<file path="config.mk">
export PLATFORM = ihp-sg13g2
export DESIGN_NAME = uart_tx_frame
export DESIGN_NICKNAME = d
export VERILOG_FILES = /design/src/rtl/uart_tx_frame.sv
export SDC_FILE = /design/constraint.sdc
export NUM_CORES = 1
export LEC_CHECK = 0
export ABC_CLOCK_PERIOD_IN_PS = 1900
export BUFFER_PORTS_ARGS = -buffer_cell sg13g2_buf_2
export CORE_AREA = 22 22 99 102
export CTS_BUF_LIST = sg13g2_buf_8 sg13g2_buf_16
export CTS_CLUSTER_DIAMETER = 120
export DETAILED_ROUTE_END_ITERATION = 8
export DIE_AREA = 0 0 121 124
export PLACE_DENSITY_LB_ADDON = 0.08
export SKIP_LAST_GASP = 1
export SLEW_MARGIN = 20
export SYNTH_ARGS = -nofsm -noshare
export SYNTH_HDL_FRONTEND = slang
export SYNTH_SLANG_ARGS = --single-unit
</file>
<file path="constraint.sdc">
create_clock -name CLK -period 1.9 [get_ports CLK]
set_input_delay 0.19 -clock CLK [delete_from_list [all_inputs] [get_ports CLK]]
set_output_delay 0.19 -clock CLK [all_outputs]
set_load 0.01 [all_outputs]
</file>
<file path="src/rtl/uart_tx_frame.sv">
// uart_tx_frame: asynchronous UART transmitter.
// Each frame is a start bit, DATA_WIDTH data bits sent LSB first, an optional
// parity bit and one stop bit. Every bit lasts `prescale` system clocks.
// TX_OUT and busy are registered and track the state entered at each edge.
module uart_tx_frame #(
    parameter int DATA_WIDTH = 8
) (
    input  logic                  CLK,
    input  logic                  RST,
    input  logic [DATA_WIDTH-1:0] P_DATA,
    input  logic                  Data_Valid,
    input  logic                  PAR_EN,
    input  logic                  PAR_TYP,
    input  logic [5:0]            prescale,
    output logic                  TX_OUT,
    output logic                  busy
);

    localparam logic [2:0] S_IDLE   = 3'd0;
    localparam logic [2:0] S_START  = 3'd1;
    localparam logic [2:0] S_DATA   = 3'd2;
    localparam logic [2:0] S_PARITY = 3'd3;
    localparam logic [2:0] S_STOP   = 3'd4;

    localparam int              BW       = (DATA_WIDTH > 1) ? $clog2(DATA_WIDTH) : 1;
    localparam logic [BW-1:0]   LAST_BIT = BW'(DATA_WIDTH - 1);

    logic [2:0]            r_state;
    logic [5:0]            r_cyc;
    logic [5:0]            r_pre_m1;
    logic [BW-1:0]         r_bit;
    logic [DATA_WIDTH-1:0] r_shift;
    logic                  r_par;
    logic                  r_par_en;
    logic                  r_tx;
    logic                  r_busy;

    logic [5:0]            w_pre_m1;
    logic                  w_bit_end;

    // Decode prescale into a terminal count; unsupported values fall back to 8.
    always_comb begin
        w_pre_m1 = 6'd7;
        case (prescale)
            6'd16:   w_pre_m1 = 6'd15;
            6'd32:   w_pre_m1 = 6'd31;
            default: w_pre_m1 = 6'd7;
        endcase
    end

    assign w_bit_end = (r_cyc == r_pre_m1);

    // Frame sequencer: accepts a request when idle, then walks through the bits.
    // The shift register is advanced when each data bit is launched, so bit 0
    // of the register always holds the next data bit to send.
    always_ff @(posedge CLK) begin
        if (RST) begin
            r_state  <= S_IDLE;
            r_cyc    <= '0;
            r_pre_m1 <= '0;
            r_bit    <= '0;
            r_shift  <= '0;
            r_par    <= 1'b0;
            r_par_en <= 1'b0;
            r_tx     <= 1'b1;
            r_busy   <= 1'b0;
        end else begin
            case (r_state)
                S_IDLE: begin
                    r_tx   <= 1'b1;
                    r_busy <= 1'b0;
                    r_cyc  <= '0;
                    if (Data_Valid) begin
                        r_state  <= S_START;
                        r_tx     <= 1'b0;
                        r_busy   <= 1'b1;
                        r_shift  <= P_DATA;
                        r_par    <= (^P_DATA) ^ PAR_TYP;
                        r_par_en <= PAR_EN;
                        r_pre_m1 <= w_pre_m1;
                        r_bit    <= '0;
                    end
                end

                S_START: begin
                    if (w_bit_end) begin
                        r_cyc   <= '0;
                        r_state <= S_DATA;
                        r_tx    <= r_shift[0];
                        r_shift <= r_shift >> 1;
                    end else begin
                        r_cyc <= r_cyc + 6'd1;
                    end
                end

                S_DATA: begin
                    if (w_bit_end) begin
                        r_cyc <= '0;
                        if (r_bit == LAST_BIT) begin
                            if (r_par_en) begin
                                r_state <= S_PARITY;
                                r_tx    <= r_par;
                            end else begin
                                r_state <= S_STOP;
                                r_tx    <= 1'b1;
                            end
                        end else begin
                            r_bit   <= r_bit + 1'b1;
                            r_tx    <= r_shift[0];
                            r_shift <= r_shift >> 1;
                        end
                    end else begin
                        r_cyc <= r_cyc + 6'd1;
                    end
                end

                S_PARITY: begin
                    if (w_bit_end) begin
                        r_cyc   <= '0;
                        r_state <= S_STOP;
                        r_tx    <= 1'b1;
                    end else begin
                        r_cyc <= r_cyc + 6'd1;
                    end
                end

                S_STOP: begin
                    if (w_bit_end) begin
                        r_cyc   <= '0;
                        r_state <= S_IDLE;
                        r_tx    <= 1'b1;
                        r_busy  <= 1'b0;
                    end else begin
                        r_cyc <= r_cyc + 6'd1;
                    end
                end

                default: begin
                    r_state <= S_IDLE;
                    r_cyc   <= '0;
                    r_tx    <= 1'b1;
                    r_busy  <= 1'b0;
                end
            endcase
        end
    end

    assign TX_OUT = r_tx;
    assign busy   = r_busy;

endmodule

</file>
==> results of run 1 <==
-- state kept, by name, summed over array words and instances (netlist names) --
signal    count
r_bit         3
r_shift       8
TX_OUT        1
busy          1
r_state       3
r_par_en      1
r_par         1
r_pre_m1      3
r_cyc         6
-- metrics by stage --
| step | std cells | area (um2) | hold slack [ns] |
|---|---|---|---|
| after floorplan | 198 | 3010 | 0.275 |
| after global placement | 219 | 3170 | 0.299 |
| after detailed placement | 219 | 3170 | 0.295 |
| after CTS | 225 | 3290 | 0.210 |
| after global routing | 225 | 3290 | 0.219 |
| final | 225 | 3290 | 0.213 |
-- report_power, final --
part,internal (W),switching (W),total [W]
clock network,0.000196,0.000134,0.000330
registers,0.000951,0.0000565,0.00101
logic,0.000205,0.000310,0.000515
total,0.00135,0.000501,0.00185
-- critical path, stage by stage (launching register included) --
cell,delay [ns]
dfrbpq_1,0.19
buf_1,0.13
nand2b_1,0.14
o21ai_1,0.15
nand4_1,0.17
buf_1,0.20
nand2_2,0.12
a221oi_1,0.11
-- placed cells by master (no fill, tap or decap), types with 6 or more instances in the layout --
cell and count:
nand3_1 7, nand2_1 10, a221oi_1 8, inv_1 7, a21oi_1 20, nor2b_1 9, nand2b_1 6, nor2_1 19
buf_2 21, buf_1 8, xnor2_1 12, tiehi 27, dfrbpq_1 27
-- layer usage --
layer	wire, um	global-route usage (%)	vias up	share of wire (%)
Metal3	2080	7.51	27	44
Metal5	0	0	-	0
Metal1	-	-	701	-
Metal2	2530	12.0	545	53
Metal4	120	0	0	2.5
-- worst min path at each step --
stage	from	endpoint	slack (ns)
finish	PAR_EN	r_par_en	0.21
detailed placement	r_bit[2]	r_bit[2]	0.29
floorplan	r_bit[2]	r_bit[2]	0.28
global placement	r_bit[2]	r_bit[2]	0.30
global route	PAR_EN	r_par_en	0.22
CTS	PAR_EN	r_par_en	0.21
-- cell type report --
| type | count | share of cell area, % |
|---|---|---|
| tie | 27 | 5.95 |
| timing repair buffer | 29 | 7.55 |
| inverter | 6 | 0.992 |
| multi-input combinational | 130 | 41.6 |
| sequential | 27 | 40.2 |
| clock buffer | 5 | 3.58 |
| clock inverter | 1 | 0.165 |
-- cell families after synthesis --
| group | synth area share [%] |
|---|---|
| AO/OA/AOI/OAI | 12.7 |
| XOR/XNOR | 8.73 |
| buffers and inverters | 4.43 |
| flip-flops | 46.8 |
| multiplexers | 1.28 |
| other | 0.257 |
| AND/OR/NAND/NOR | 25.8 |
==> results.json, run 1 <==
{
  "ys_types": 34,
  "pre_cts_ws_ns": 0.580,
  "synth_top_area_share_pct": 46.8,
  "dr.pass1.iters": 4,
  "finalSetupTns_ns": 0,
  "ant_nets": 0,
  "ys_top_cells_by_count": "27 x dfrbpq_1, 20 x a21oi_1, 19 x nor2_1",
  "hpwlAfterDp_um": 3800,
  "fmax_ghz": 0.744,
  "grt_overflow": 0,
  "fin_skew_ns": 0.00283,
  "fp.dieArea_um2": 15000,
  "path_max_fanout": 8,
  "grt_pass1_vias": 1343,
  "ys_warn_count": 1,
  "synth.most_common_cell": "dfrbpq_1",
  "synthTopCellsByArea": "dfrbpq_1 47%, a21oi_1 6.4%, xnor2_1 6.2%, nor2_1 4.9%, a221oi_1 4.1%",
  "grt_max_degree": 9,
  "cts_sinks": 27,
  "htreeDepth": 2,
  "yosys_register_bits": 27,
  "worst_r2r_path_depth": 7,
  "final_util_pct": 56.7,
  "ios": 21,
  "netlist_area_um2": 2830,
  "syn_area_per_cell_um2": 16.4,
  "startpoint": "r_state[0]",
  "crit_path_start_kind": "flip-flop",
  "grt_usage_pct": 4.76,
  "relSlewSlack_pct": 90.0,
  "cts.root.buffer_cell": "buf_8",
  "layout-drive-gt1-share_pct": 15.6,
  "n_antenna_cell": 0,
  "wl_per_cell_um": 21.0,
  "multi_input_area_um2": 1370,
  "vias": 1273,
  "ir_drop_mv": 2.90,
  "synth_cells": 172,
  "nWellTaps": 0,
  "finalHoldViolCount": 0,
  "min_path_type": "primary input to flip-flop",
  "reg2reg_slack_ns": 0.56,
  "fin_crit_ns": 1.34,
  "n_fill_cell": 334,
  "setup_ws_ns": 0.556,
  "cp.required_ns": 1.91,
  "drv_fanout": 0,
  "fin_crit_sh_pct": 70.8,
  "netlist.top_cell.by_area": "dfrbpq_1",
  "fp.dieH_um": 124,
  "synth-seq-area-share_pct": 46.8,
  "tightest_slew_ns": 0.251,
  "setup_violations": 0,
  "ff_latch_area_um2": 1320,
  "leakagePower_nw": 169,
  "grt_pass1_wl_um": 7930,
  "core_um2": 5810,
  "cts_tree": "built",
  "routed_wl_um": 4730,
  "grt_setup_unrepaired": "no",
  "drt_iter0_markers": 48,
  "ctsHoldBuffers": 0,
  "r2r-end": "r_shift[6]",
  "crit_path_end_kind": "flip-flop",
  "arrival_ns": 1.36,
  "cts_buffer_depth": 2,
  "maxCapViolations": 0,
  "powerDensity_nw_per_um2": 563,
  "initial_core_util_pct": 48.7,
  "postCtsResizedCells": 0,
  "area_growth_pct": 16.6,
  "antenna_found_initial": 0,
  "drcViolationCount": 0,
  "timing.rr.start": "r_state[0]",
  "power_w": 0.00185,
  "gp_congestion": 0.544,
  "via_per_inst": 5.66,
  "final_nets": 245,
  "crit_path_end": "r_shift[6]",
  "io_buffers": 20,
  "slew_violations": 0,
  "status": "finished, final reports clean",
  "rows": 20,
  "ys.flop_type": "dfrbpq_1",
  "cts_inserted_buffers": 5,
  "clk_latency_ns": 0.15,
  "worstSetupPathType": "flip-flop to flip-flop",
  "cts_setup_buffers": 0,
  "path_clk_slew_ns": 0.03,
  "holdPathStages": 3,
  "die_w_um": 121
}
(Power assumes the default switching activity.)
==> inputs of run 2 (changes only) <==
ABC_AREA = 1   (was not set)
ABC_CLOCK_PERIOD_IN_PS = 1150   (was 1900)
CORE_AREA = 22 22 100 103   (was 22 22 99 102)
DIE_AREA = 0 0 122 125   (was 0 0 121 124)
clock period = 1.15 ns   (was 1.9 ns; I/O delays follow)
==> run 2 against run 1 <==
Effect of this change: hold slack worse by 0.033 ns; die area is 1.6% higher; non-clock buffer count rose by 8; combinational power grew to 2.8 times the previous value; core utilization increased by 0.84 points; sequential share of layout area fell by 2.9 points; final area is 7.9% higher; critical endpoint is now r_shift[3]; largest power group unchanged.
==> results.json, run 2 <==
{
  "ios": 21,
  "r2r-end": "r_shift[3]",
  "min_path_type": "primary input to flip-flop",
  "slew_violations": 0,
  "ys_top_cells_by_count": "31 x nand2_1, 27 x dfrbpq_1, 20 x a21oi_1",
  "n_antenna_cell": 0,
  "metal2_length_um": 2630,
  "rows": 21,
  "tightest_slew_ns": 0.167,
  "grt_overflow": 0,
  "final_cell_mix": "31 x nand2_1, 27 x tiehi, 26 x dfrbpq_1",
  "path_clk_slew_ns": 0.03,
  "setup_ws_ns": 0.110,
  "leakagePower_nw": 177,
  "setup_violations": 0,
  "worst_r2r_path_depth": 8,
  "netlist.top_cell.by_area": "dfrbpq_1",
  "status": "finished, final reports clean",
  "cp_cell_sequence": "nand3_1 > nand2_2 > nor2_2 > nor2b_2 > buf_8 > nand3_1 > nand2_1 > nor2_2",
  "cts_sinks": 27,
  "drt_iter0_markers": 71,
  "timing.rr.start": "r_state[0]",
  "synthTopCellsByArea": "dfrbpq_1 45%, nand2_1 7.7%, nor2_2 7.0%, a21oi_1 6.2%, nand3_1 4.9%",
  "synth.most_common_cell": "nand2_1",
  "fp.dieH_um": 125,
  "drv_fanout": 0,
  "via_per_inst": 5.01,
  "crit_path_start_kind": "flip-flop",
  "hpwlAfterDp_um": 3830,
  "nWellTaps": 0,
  "fin_crit_sh_pct": 90.4,
  "wl_metal3_um": 2100,
  "holdPathStages": 3,
  "antenna_found_initial": 0,
  "post_dp_cell_area_um2": 3390,
  "core_um2": 6170,
  "maxCapViolations": 0,
  "final_common_cell": "nand2_1",
  "grt_max_degree": 9,
  "grt_pass1_vias": 1454,
  "route.top_layer_used": "Metal4",
  "ys_types": 26,
  "cpLargestDelayFamily": "simple AND/OR/NAND/NOR gates",
  "crit_buf_inv": 1,
  "fin_crit_ns": 1.04,
  "largestRegisters": "r_shift x8, r_cyc x6",
  "syn_area_per_cell_um2": 14.2,
  "netlist_area_um2": 2940,
  "wl_per_cell_um": 17.5,
  "grt_usage_pct": 4.70,
  "dr_wl_metal4_um": 38,
  "area_growth_pct": 21.0,
  "vias": 1367,
  "cts_inserted_buffers": 5,
  "cp_slowest_cell": "dfrbpq_1",
  "cp.depth": 8,
  "dr.pass1.iters": 4,
  "ys_warn_count": 1,
  "cts.root.buffer_cell": "buf_8",
  "fin_skew_ns": 0.00308,
  "clk_latency_ns": 0.15,
  "powerDensity_nw_per_um2": 1060,
  "arrival_ns": 1.07,
  "finalHoldViolCount": 0,
  "crit_path_end_kind": "flip-flop",
  "ant_nets": 0,
  "crit_path_end": "r_shift[3]",
  "pre_cts_ws_ns": 0.0907,
  "layout-drive-gt1-share_pct": 22.3,
  "reg2reg_slack_ns": 0.11,
  "relSlewSlack_pct": 93.4,
  "max_stage_delay_ns": 0.24,
  "largest_reg_flops": 8,
  "fmax_ghz": 0.961,
  "synth_top_area_share_pct": 45.1,
  "final_util_pct": 57.6,
  "fp.dieArea_um2": 15300,
  "worstSetupPathType": "flip-flop to flip-flop",
  "grt_setup_unrepaired": "yes",
  "cts_tree": "built",
  "gp_congestion": 0.490,
  "path_max_fanout": 6,
  "drcViolationCount": 0,
  "synth_cells": 207,
  "yosys_register_bits": 27,
  "final_nets": 293,
  "ir_drop_mv": 10.9,
  "design_area_um2": 3550,
  "largest-register": "r_shift",
  "cts_buffer_depth": 2,
  "io_buffers": 20,
  "die_w_um": 122,
  "htreeDepth": 2,
  "ys.flop_type": "dfrbpq_1",
  "n_fill_cell": 356,
  "cp.required_ns": 1.18,
  "synth-seq-area-share_pct": 45.1,
  "routed_wl_um": 4770,
  "initial_core_util_pct": 47.6,
  "startpoint": "r_state[0]",
  "grt_pass1_wl_um": 7960
}
-- run 2: cell types whose count changed after synthesis, moves of 3 or more --
cell	change
inv_1	+10
a221oi_1	-8
nor3_1	+3
nor2_2	+18
nand2_1	+21
xnor2_1	-5
nand4_1	-3
nand3_1	+9
nand2_2	+5
-- run 2: logic make-up after synthesis --
logic type,Yosys count,synth area share (%)
xor gates and xnor gates,11,5.44
AOI/OAI and AO/OA,25,7.85
other,1,0.247
and+or+nand+nor,121,36.7
DFF,27,45.1
buffers and inverters,22,4.76
-- run 2: where the power goes --
group | internal, W | total [W] | switching (W)
clock | 0.000324 | 0.000553 | 0.000229
combinational | 0.000614 | 0.00146 | 0.000847
sequential | 0.00163 | 0.00176 | 0.000121
-- run 2: worst min-delay path by stage --
| stage | from | end | slack (ns) |
|---|---|---|---|
| 2_1_floorplan | P_DATA[7] | r_shift[7] | 0.24 |
| 3_3_place_gp | r_cyc[0] | r_cyc[0] | 0.28 |
| 3_5_place_dp | r_cyc[0] | r_cyc[0] | 0.27 |
| 4_1_cts | PAR_EN | r_par_en | 0.17 |
| 5_1_grt | PAR_EN | r_par_en | 0.19 |
| 6_report | PAR_EN | r_par_en | 0.18 |
-- run 2: repair_timing --
action                     in CTS  in global routing
setup buffers                   0                  4
setup endpoints to repair       0                 13
hold buffers                    0                  0
gates resized for setup         0                  3
-- run 2: final cells by class --
| type | instances | area [um2] | area share (%) |
|---|---|---|---|
| clock buffers | 5 | 118 | 3.32 |
| clock inverters | 1 | 5.44 | 0.153 |
| inverters | 19 | 118 | 3.32 |
| multi-input cells | 157 | 1470 | 41.3 |
| flip-flops and latches | 27 | 1320 | 37.3 |
| tie cells | 27 | 196 | 5.52 |
| repair buffers | 37 | 325 | 9.14 |
-- run 2: through the flow --
| stage | TNS (ns) | instances | total power [W] | hold slack, ns |
|---|---|---|---|---|
| floorplan | 0 | 233 | 0.00280 | 0.237 |
| global placement | 0 | 263 | 0.00321 | 0.281 |
| detailed placement | 0 | 263 | 0.00320 | 0.273 |
| CTS | 0 | 269 | 0.00376 | 0.175 |
| global route | -0.0975 | 273 | 0.00402 | 0.190 |
| finish | 0 | 273 | 0.00377 | 0.180 |
-- run 2: routing by layer --
metal,GRT usage (%),vias up
Metal5,0,-
Metal4,0,0
Metal3,7.60,12
Metal2,11.6,566
Metal1,-,789
-- run 2: worst reg2reg max path, stage by stage (launching register included) --
cell      delay (ns)
dfrbpq_1        0.24
nand3_1         0.14
nand2_2         0.10
nor2_2          0.05
nor2b_2         0.12
buf_8           0.12
nand3_1         0.08
nand2_1         0.05
nor2_2          0.04
==> inputs of run 3 (changes only) <==
ABC_CLOCK_PERIOD_IN_PS = 1200   (was 1150)
clock period = 1.2 ns   (was 1.15 ns; I/O delays follow)
==> run 3 against run 2 <==
Effect of this change: global-route usage fell by 0.10 points; combinational power down 8%; fmax down 5.8%; clock skew barely moved; die area unchanged; clock power shrank 3%; setup slack got worse by 0.014 ns; final area down 1.3%; routed wire length decreased by 0.19%; critical path type unchanged; critical endpoint is now r_shift[4].
==> results.json, run 3 (synthesized netlist as in run 2, its figures left out) <==
{
  "dr.pass1.iters": 4,
  "antenna_found_initial": 0,
  "finalSetupTns_ns": 0,
  "final_common_cell": "nand2_1",
  "drv_fanout": 0,
  "setup_violations": 0,
  "rows": 21,
  "power_w": 0.00356,
  "fin_crit_ns": 1.10,
  "routed_wl_um": 4760,
  "cts_sinks": 27,
  "die_w_um": 122,
  "post_dp_cell_area_um2": 3330,
  "cp.required_ns": 1.24,
  "grt_pass1_wl_um": 7710,
  "intPower_w": 0.00241,
  "fp.dieH_um": 125,
  "grt_max_degree": 9,
  "grt_overflow": 0,
  "grt_pass1_vias": 1320,
  "leakagePower_nw": 184,
  "largest_reg_flops": 8,
  "drt_iter0_markers": 43,
  "grt_setup_unrepaired": "yes",
  "min_path_type": "primary input to flip-flop",
  "ant_nets": 0,
  "layout-drive-gt1-share_pct": 22.8,
  "power_frac_clock_pct": 15.1,
  "powerDensity_nw_per_um2": 1010,
  "final_nets": 287,
  "finalHoldViolCount": 0,
  "reg2reg_slack_ns": 0.1,
  "crit_path_end_kind": "flip-flop",
  "slew_violations": 0,
  "r2r-end": "r_shift[4]",
  "wl_per_cell_um": 17.8,
  "clk_latency_ns": 0.15,
  "largestRegisters": "r_shift x8, r_cyc x6",
  "crit_buf_inv": 1,
  "vias": 1341,
  "swShare_pct": 32.1,
  "route.top_layer_used": "Metal4",
  "hp-start": "PAR_EN",
  "final_cell_mix": "30 x nand2_1, 27 x dfrbpq_1, 27 x tiehi",
  "fmax_ghz": 0.906,
  "gp_congestion": 0.504,
  "max_stage_delay_ns": 0.22,
  "area_growth_pct": 19.5,
  "drcViolationCount": 0,
  "fin_skew_ns": 0.00331,
  "p_sw_w": 0.00114,
  "cts.root.buffer_cell": "buf_8",
  "cp_slowest_cell": "dfrbpq_1",
  "p_comb_share_pct": 37.7,
  "crit_path_start_kind": "flip-flop",
  "cts_inserted_buffers": 5,
  "final_util_pct": 56.8,
  "tightest_slew_ns": 0.182,
  "metal2_length_um": 2660,
  "cts_buffer_depth": 2,
  "path_clk_slew_ns": 0.03,
  "dr_wl_metal4_um": 57,
  "ir_drop_mv": 13.9,
  "cts_tree": "built",
  "path_max_fanout": 6,
  "ios": 21,
  "worst_r2r_path_depth": 9,
  "htreeDepth": 2,
  "initial_core_util_pct": 47.6,
  "core_um2": 6170,
  "hpwlAfterDp_um": 3800,
  "ctsHoldBuffers": 0,
  "design_area_um2": 3510,
  "via_per_inst": 5.02,
  "crit_top_cell": "nor2_2",
  "wl_metal3_um": 2040,
  "cp_cell_sequence": "nor2_2 > nand2_2 > nor2_2 > nor2_2 > nor2b_2 > buf_1 > nand3_1 > nand2_1 > nor2_2",
  "largest-register": "r_shift",
  "relSlewSlack_pct": 92.8,
  "maxCapViolations": 0,
  "fp.dieArea_um2": 15300,
  "power_frac_seq_pct": 47.2,
  "timing.rr.start": "r_state[0]",
  "status": "finished, final reports clean",
  "arrival_ns": 1.14,
  "cpLargestDelayFamily": "simple AND/OR/NAND/NOR gates",
  "n_antenna_cell": 0,
  "nWellTaps": 0,
  "worstSetupPathType": "flip-flop to flip-flop",
  "grt_usage_pct": 4.59,
  "hold_end": "r_par_en",
  "holdPathStages": 3,
  "fin_crit_sh_pct": 92.0,
  "io_buffers": 20,
  "holdWs_ns": 0.183
}
[run 3: how the worst max path moves through the flow]
stage               start    endpoint  slack (ns)  depth (start not counted)
4_1_cts        r_state[0]  r_shift[0]        0.07                          9
5_1_grt          r_cyc[0]  r_state[2]       -0.01                         10
3_3_place_gp   r_state[0]  r_shift[1]        0.06                          9
3_5_place_dp   r_state[0]  r_shift[0]        0.08                          9
6_report       r_state[0]  r_shift[4]         0.1                          9
2_1_floorplan  r_state[2]  r_shift[0]        0.20                          9
[run 3: per-layer routing]
layer	up-vias	GRT usage [%]
Metal1	778	-
Metal2	551	11.7
Metal3	12	7.17
Metal4	0	0
Metal5	-	0
[run 3: repair_timing]
item | in CTS | in global routing
resized for setup | 0 | 4
setup endpoints to repair | 0 | 19
setup buffers | 0 | 4
[run 3: power by group through the flow]
stage	Combinational (W)	Clock (W)	Sequential, W
3_3_place_gp	0.00129	0	0.00170
3_5_place_dp	0.00128	0	0.00169
5_1_grt	0.00150	0.000588	0.00170
2_1_floorplan	0.00101	0	0.00167
4_1_cts	0.00129	0.000555	0.00168
6_report	0.00134	0.000537	0.00168
[run 3: cell type report]
class / count / area [um2]
inverters: 19 / 118
tie cells: 27 / 196
clock buffers: 5 / 118
multi-input cells: 157 / 1480
fillers: 342 / 2670
flip-flops and latches: 27 / 1320
repair buffers: 31 / 269
clock inverters: 1 / 5.44
[run 3: stage by stage]
stage / setup slack, ns / instances
after global placement: 0.0640 / 257
after CTS: 0.0659 / 263
after global routing: -0.0123 / 267
after floorplan: 0.204 / 233
final: 0.0960 / 267
after detailed placement: 0.0775 / 257
[run 3: tightest hold or removal path, delay by kind of cell]
kind	cells	cell delay [ns]
buf+inv	1	0.06
compound gates	2	0.11
